===== config.mk =====
export PLATFORM = asap7
export DESIGN_NAME = dsp_2_18x18s
export DESIGN_NICKNAME = d
export VERILOG_FILES = /design/src/rtl/dsp_pkg.sv /design/src/rtl/dsp_mult_lane.sv /design/src/rtl/dsp_2_18x18s.sv
export SDC_FILE = /design/constraint.sdc
export NUM_CORES = 2
export LEC_CHECK = 0
export ABC_AREA = 1
export ABC_CLOCK_PERIOD_IN_PS = 1380
export BUFFER_PORTS_ARGS = -buffer_cell BUFx2_ASAP7_75t_R
export CORE_MARGIN = 2.5
export CORE_UTILIZATION = 40
export CORNER = TC
export CTS_BUF_LIST = BUFx16f_ASAP7_75t_R
export CTS_CLUSTER_SIZE = 16
export DETAILED_ROUTE_END_ITERATION = 6
export PLACE_DENSITY_LB_ADDON = 0.25
export SETUP_SLACK_MARGIN = 20.0
export SKIP_LAST_GASP = 1
export SYNTH_ARGS = -nofsm -noshare
export SYNTH_HDL_FRONTEND = slang
export SYNTH_SLANG_ARGS = --single-unit

===== constraint.sdc =====
# times in ps, capacitances in fF
create_clock -name clk -period 1380 [get_ports clk]
set_clock_uncertainty 15 [all_clocks]
set_input_delay 207 -clock clk [delete_from_list [all_inputs] [get_ports clk]]
set_output_delay 207 -clock clk [all_outputs]
set_load 3 [all_outputs]

===== src/rtl/dsp_pkg.sv =====
// ---------------------------------------------------------------------------
// dsp_pkg
// Shared constants for the dual 18x18 signed multiplier block:
//   - default operand/result widths
//   - legal LATENCY range
//   - device family name strings recognised by the lane datapath
// ---------------------------------------------------------------------------
package dsp_pkg;

    localparam int DSP_DEFAULT_OPERAND_W = 18;
    localparam int DSP_DEFAULT_RESULT_W  = 36;
    localparam int DSP_DEFAULT_LATENCY   = 3;

    localparam int DSP_LATENCY_MIN       = 1;
    localparam int DSP_LATENCY_MAX       = 4;
    localparam int DSP_OPERAND_W_MAX     = 18;

    localparam string FAMILY_AGILEX      = "Agilex";
    localparam string FAMILY_STRATIX10   = "Stratix 10";
    localparam string FAMILY_ARRIA10     = "Arria 10";
    localparam string FAMILY_CYCLONE10GX = "Cyclone 10 GX";

endpackage : dsp_pkg


===== src/rtl/dsp_mult_lane.sv =====
// ---------------------------------------------------------------------------
// dsp_mult_lane
// One signed multiplier lane: result_o = x_i * y_i, exact, sign-extended to
// RESULT_WIDTH, delivered LATENCY register stages after the operands are
// sampled.
// Ports:
//   clk      - clock, rising edge
//   rst_n    - asynchronous active-low reset, clears every stage
//   x_i      - signed multiplicand, X_WIDTH bits
//   y_i      - signed multiplier,   Y_WIDTH bits
//   result_o - signed product, RESULT_WIDTH bits (registered)
// ---------------------------------------------------------------------------
module dsp_mult_lane
    import dsp_pkg::*;
#(
    parameter string FAMILY       = FAMILY_AGILEX,
    parameter int    LATENCY      = DSP_DEFAULT_LATENCY,
    parameter int    X_WIDTH      = DSP_DEFAULT_OPERAND_W,
    parameter int    Y_WIDTH      = DSP_DEFAULT_OPERAND_W,
    parameter int    RESULT_WIDTH = DSP_DEFAULT_RESULT_W
) (
    input  logic                           clk,
    input  logic                           rst_n,
    input  logic signed [X_WIDTH-1:0]      x_i,
    input  logic signed [Y_WIDTH-1:0]      y_i,
    output logic signed [RESULT_WIDTH-1:0] result_o
);

    // Elaboration-time legality checks.
    if (LATENCY < DSP_LATENCY_MIN || LATENCY > DSP_LATENCY_MAX) begin : g_bad_latency
        $error("dsp_mult_lane: LATENCY %0d outside %0d..%0d",
               LATENCY, DSP_LATENCY_MIN, DSP_LATENCY_MAX);
    end
    if (X_WIDTH < 1 || X_WIDTH > DSP_OPERAND_W_MAX ||
        Y_WIDTH < 1 || Y_WIDTH > DSP_OPERAND_W_MAX) begin : g_bad_width
        $error("dsp_mult_lane: operand widths %0d/%0d outside 1..%0d",
               X_WIDTH, Y_WIDTH, DSP_OPERAND_W_MAX);
    end
    if (RESULT_WIDTH < X_WIDTH + Y_WIDTH) begin : g_bad_result
        $error("dsp_mult_lane: RESULT_WIDTH %0d < %0d", RESULT_WIDTH, X_WIDTH + Y_WIDTH);
    end

    // On hard-DSP families one stage is spent on operand registers so the
    // tools can pack them into the DSP input registers. The remaining stages
    // sit after the multiplier. Total depth is LATENCY either way, so cycle
    // behaviour does not depend on FAMILY.
    localparam bit FAMILY_KNOWN = (FAMILY == FAMILY_AGILEX)    ||
                                  (FAMILY == FAMILY_STRATIX10) ||
                                  (FAMILY == FAMILY_ARRIA10)   ||
                                  (FAMILY == FAMILY_CYCLONE10GX);
    localparam int IN_REGS   = (FAMILY_KNOWN && LATENCY >= 2) ? 1 : 0;
    localparam int OUT_STAGES = LATENCY - IN_REGS;

    logic signed [X_WIDTH-1:0] x_op;
    logic signed [Y_WIDTH-1:0] y_op;

    if (IN_REGS != 0) begin : g_in_regs
        logic signed [X_WIDTH-1:0] x_q;
        logic signed [Y_WIDTH-1:0] y_q;

        always_ff @(posedge clk or negedge rst_n) begin
            if (!rst_n) begin
                x_q <= '0;
                y_q <= '0;
            end else begin
                x_q <= x_i;
                y_q <= y_i;
            end
        end

        assign x_op = x_q;
        assign y_op = y_q;
    end else begin : g_no_in_regs
        assign x_op = x_i;
        assign y_op = y_i;
    end

    // Sign-extend both operands to the result width first; the true product
    // always fits, so the truncated RESULT_WIDTH product is exact.
    logic signed [RESULT_WIDTH-1:0] x_ext;
    logic signed [RESULT_WIDTH-1:0] y_ext;
    logic signed [RESULT_WIDTH-1:0] product_d;

    assign x_ext     = RESULT_WIDTH'(x_op);
    assign y_ext     = RESULT_WIDTH'(y_op);
    assign product_d = x_ext * y_ext;

    logic signed [RESULT_WIDTH-1:0] stage_q [OUT_STAGES];

    always_ff @(posedge clk or negedge rst_n) begin
        if (!rst_n) begin
            for (int i = 0; i < OUT_STAGES; i++) begin
                stage_q[i] <= '0;
            end
        end else begin
            stage_q[0] <= product_d;
            for (int i = 1; i < OUT_STAGES; i++) begin
                stage_q[i] <= stage_q[i-1];
            end
        end
    end

    assign result_o = stage_q[OUT_STAGES-1];

endmodule : dsp_mult_lane


===== src/rtl/dsp_2_18x18s.sv =====
// ---------------------------------------------------------------------------
// dsp_2_18x18s
// Two independent pipelined signed multipliers (lanes A and B).
// Ports:
//   clk     - clock, rising edge
//   rst_n   - asynchronous active-low reset
//   ax, ay  - lane A signed operands
//   bx, by  - lane B signed operands
//   resulta - ax*ay, LATENCY stages after sampling
//   resultb - bx*by, LATENCY stages after sampling
// ---------------------------------------------------------------------------
module dsp_2_18x18s
    import dsp_pkg::*;
#(
    parameter string FAMILY         = FAMILY_AGILEX,
    parameter int    LATENCY        = DSP_DEFAULT_LATENCY,
    parameter int    AX_WIDTH       = DSP_DEFAULT_OPERAND_W,
    parameter int    AY_WIDTH       = DSP_DEFAULT_OPERAND_W,
    parameter int    BX_WIDTH       = DSP_DEFAULT_OPERAND_W,
    parameter int    BY_WIDTH       = DSP_DEFAULT_OPERAND_W,
    parameter int    RESULT_A_WIDTH = DSP_DEFAULT_RESULT_W,
    parameter int    RESULT_B_WIDTH = DSP_DEFAULT_RESULT_W
) (
    input  logic                             clk,
    input  logic                             rst_n,
    input  logic signed [AX_WIDTH-1:0]       ax,
    input  logic signed [AY_WIDTH-1:0]       ay,
    input  logic signed [BX_WIDTH-1:0]       bx,
    input  logic signed [BY_WIDTH-1:0]       by,
    output logic signed [RESULT_A_WIDTH-1:0] resulta,
    output logic signed [RESULT_B_WIDTH-1:0] resultb
);

    dsp_mult_lane #(
        .FAMILY       (FAMILY),
        .LATENCY      (LATENCY),
        .X_WIDTH      (AX_WIDTH),
        .Y_WIDTH      (AY_WIDTH),
        .RESULT_WIDTH (RESULT_A_WIDTH)
    ) u_lane_a (
        .clk      (clk),
        .rst_n    (rst_n),
        .x_i      (ax),
        .y_i      (ay),
        .result_o (resulta)
    );

    dsp_mult_lane #(
        .FAMILY       (FAMILY),
        .LATENCY      (LATENCY),
        .X_WIDTH      (BX_WIDTH),
        .Y_WIDTH      (BY_WIDTH),
        .RESULT_WIDTH (RESULT_B_WIDTH)
    ) u_lane_b (
        .clk      (clk),
        .rst_n    (rst_n),
        .x_i      (bx),
        .y_i      (by),
        .result_o (resultb)
    );

endmodule : dsp_2_18x18s


==> impl_metrics.env <==
export IMPL_postCtsSetupBuffers=0
export IMPL_firstDrtPassIters=4
export IMPL_startpoint_type="flop"
export IMPL_area_growth_pct=4.84
export IMPL_min_delay_path_depth=1
export IMPL_layout_drive_gt1_share=0.186
export IMPL_cp_startpoint="u_lane_a.g_in_regs.y_q[3]"
export IMPL_ant_nets=0
export IMPL_core_area_mm2=0.00108
export IMPL_synth_distinct_cells=37
export IMPL_grt_pass1_wl_um=13900
export IMPL_reg2reg_slack_ps=361
export IMPL_max_slew_margin_rel=0.211
export IMPL_grt_pass1_vias=25298
export IMPL_ys_warn_count=1
export IMPL_seq_area_frac_synth=0.187
export IMPL_synth_adder_area_share=0.276
export IMPL_r2r_end="u_lane_a.stage_q[71]"
export IMPL_vias=26284
export IMPL_cts_buffer_depth=3
export IMPL_end_kind="flop"
export IMPL_cts_tree="built"
export IMPL_grt_max_degree=87
export IMPL_min_period_ps=1019
export IMPL_fp_dieH_um=38.1
export IMPL_drc=0
export IMPL_status="finished, final reports clean"
export IMPL_gp_congestion=0.589
export IMPL_ys_flop_type="DFFASRHQNx1"
export IMPL_synthCells=3798
export IMPL_wl_per_cell_um=2.00
export IMPL_hold_end="u_lane_b.result_o[12]"
export IMPL_grt_use_total=0.0738
export IMPL_fin_setup_tns_ps=0
export IMPL_numCtsBuffers=18
export IMPL_worstPathMaxFanout=18
export IMPL_fin_crit_sh=0.738
export IMPL_fin_ws_ps=361
export IMPL_diodes=0
export IMPL_hold_start="u_lane_b.stage_q[48]"
export IMPL_critical_path_class="reg -> reg"
export IMPL_tightest_slew_ps=253
export IMPL_io_buffer_count=145
export IMPL_start_util=0.407
export IMPL_fp_dieW_um=38.1
export IMPL_place_inst=4270
export IMPL_htree_levels=1
export IMPL_fin_cells=4296
export IMPL_critPathArrivalTime_ps=1059
export IMPL_r2r_cells=23
export IMPL_dpl_hpwl_um=7310
export IMPL_final_cell_mix="INVx1 (1182), NOR2x1 (706), FAx1 (589)"
export IMPL_rsz0062_at_grt="no"
export IMPL_cts_resized=0
export IMPL_cts_root_buf="BUFx16f"
export IMPL_setup_viol_count_final=0
export IMPL_syn_cell_area_um2=439
export IMPL_synth_seq_cells=216
export IMPL_synth_comb_area_leader="adder cells"
export IMPL_synthXorXnorAreaFrac=0.120
export IMPL_clk_pin_slew_ps=18
export IMPL_cap_violations=0
export IMPL_io_pins=146
export IMPL_dieArea_mm2=0.00145
export IMPL_grt_overflow=0
export IMPL_syn_area_per_cell_um2=0.116
export IMPL_synthArstFlopShare=1.00
export IMPL_wirelength_um=8600
export IMPL_hold_viol=0
export IMPL_drt_iter0_drc=681
export IMPL_layout_commonest_cell="INVx1"
export IMPL_cts_sinks=216
export IMPL_synth_compound_area_frac=0.0533
export IMPL_timing_rr_start="u_lane_a.g_in_regs.y_q[3]"
export IMPL_cp_required_ps=1420
export IMPL_max_freq_ghz=0.981
export IMPL_synthSimpleGateAreaFrac=0.206
export IMPL_num_rows=121
export IMPL_place_ws_ps=365
export IMPL_hold_buffers=0
export IMPL_hp_class="reg -> reg"
export IMPL_via_per_inst=6.12
export IMPL_drv_slew=0
export IMPL_clock_latency_ps=76
export IMPL_nNetsFinal=4650
export IMPL_n_fill_cell=5863
[worst max path at each step]
stage	endpoint	slack, ps	depth (start not counted)
finish	u_lane_a.stage_q[71]	361	23
global route	u_lane_a.stage_q[71]	315	23
CTS	u_lane_a.stage_q[71]	363	23
detailed placement	u_lane_a.stage_q[71]	365	23
global placement	u_lane_a.stage_q[71]	371	23
floorplan	u_lane_a.stage_q[71]	508	23
[routing by layer]
layer | up-vias | wire [um] | GRT usage
M1 | 9308 | - | -
M2 | 15471 | 3510 | 0.190
M3 | 1383 | 3970 | 0.140
M4 | 122 | 952 | 0.0233
M5 | 0 | 163 | 0.00842
M6 | 0 | 0 | 0
M7 | - | 0 | 0
[synth_stat cells (2+ instances only)]
cell	n	area (um^2)
AND4x1	2	0.204
OR3x1	11	0.962
MAJx2	8	1.05
FAx1	589	120
OR2x2	3	0.262
INVx2	5	0.292
BUFx2	203	14.8
AND2x2	177	15.5
AND3x1	7	0.612
XOR2x1	8	1.40
DFFASRHQNx1	216	81.9
INVx1	1181	51.7
AO221x1	6	0.875
BUFx3	7	0.612
AO32x1	18	2.10
NOR2x1	706	61.8
AO22x1	6	0.787
BUFx6f	9	1.31
OAI21x1	24	2.80
AOI221x1	3	0.612
NAND3x1	5	0.802
XNOR2x2	48	7.70
XOR2x2	271	43.5
NOR3x1	4	0.642
BUFx4f	3	0.350
AO21x1	116	10.1
NAND2x2	4	0.583
AOI21x1	34	3.97
NOR2x2	5	0.729
NAND2x1	95	8.31
OA211x2	3	0.350
OA21x2	16	1.63
[flip-flops by register name (all words and copies together), names as in the netlist]
name                    count
u_lane_b.g_in_regs.y_q     18
u_lane_a.g_in_regs.y_q     18
u_lane_a.stage_q           36
u_lane_a.g_in_regs.x_q     18
u_lane_b.result_o          36
u_lane_b.g_in_regs.x_q     18
u_lane_a.result_o          36
u_lane_b.stage_q           36
[worst max-delay path, stage by stage, from the launching register on]
cell and delay (ps):
DFFASRHQNx1 148, NOR2x1 54, AND2x2 38, NOR2x1 37
INVx1 24, XOR2x2 68, INVx1 27, FAx1 94
INVx1 36, FAx1 81, FAx1 58, INVx1 20
FAx1 70, XOR2x2 53, AND2x2 24, AND2x2 22
AND2x2 20, OR3x1 21, NOR2x1 14, INVx1 12
OAI21x1 13, INVx1 14, OAI21x1 16, NAND2x2 11
[through the flow]
step                       util  hold WS, ps  area, um^2
after CTS                 0.426         26.9         460
final                     0.426         25.7         460
after detailed placement  0.420         31.9         454
after global placement    0.420         31.7         454
after global routing      0.426         23.3         460
after floorplan               -         31.6         448
[logic make-up after synthesis]
kind of cell    count (synthesis)
buf+inv                      1408
xor+xnor                      328
compound gates                227
fa+ha+maj                     597
simple gates                 1021
flops                         216
other cells                     1
[cell type report]
type,instances,area (um^2),area share
clock buffer,19,6.09,0.0132
clock inverter,7,0.496,0.00108
timing repair buffer,176,13.5,0.0293
tap,303,8.84,0.0192
inverter,1186,51.9,0.113
multi-input combinational,2173,288,0.626
sequential,216,81.9,0.178
tie,216,9.45,0.0205
Power is not shown: default switching activity piles up to over one toggle a cycle in this logic, so the estimate is an artifact.
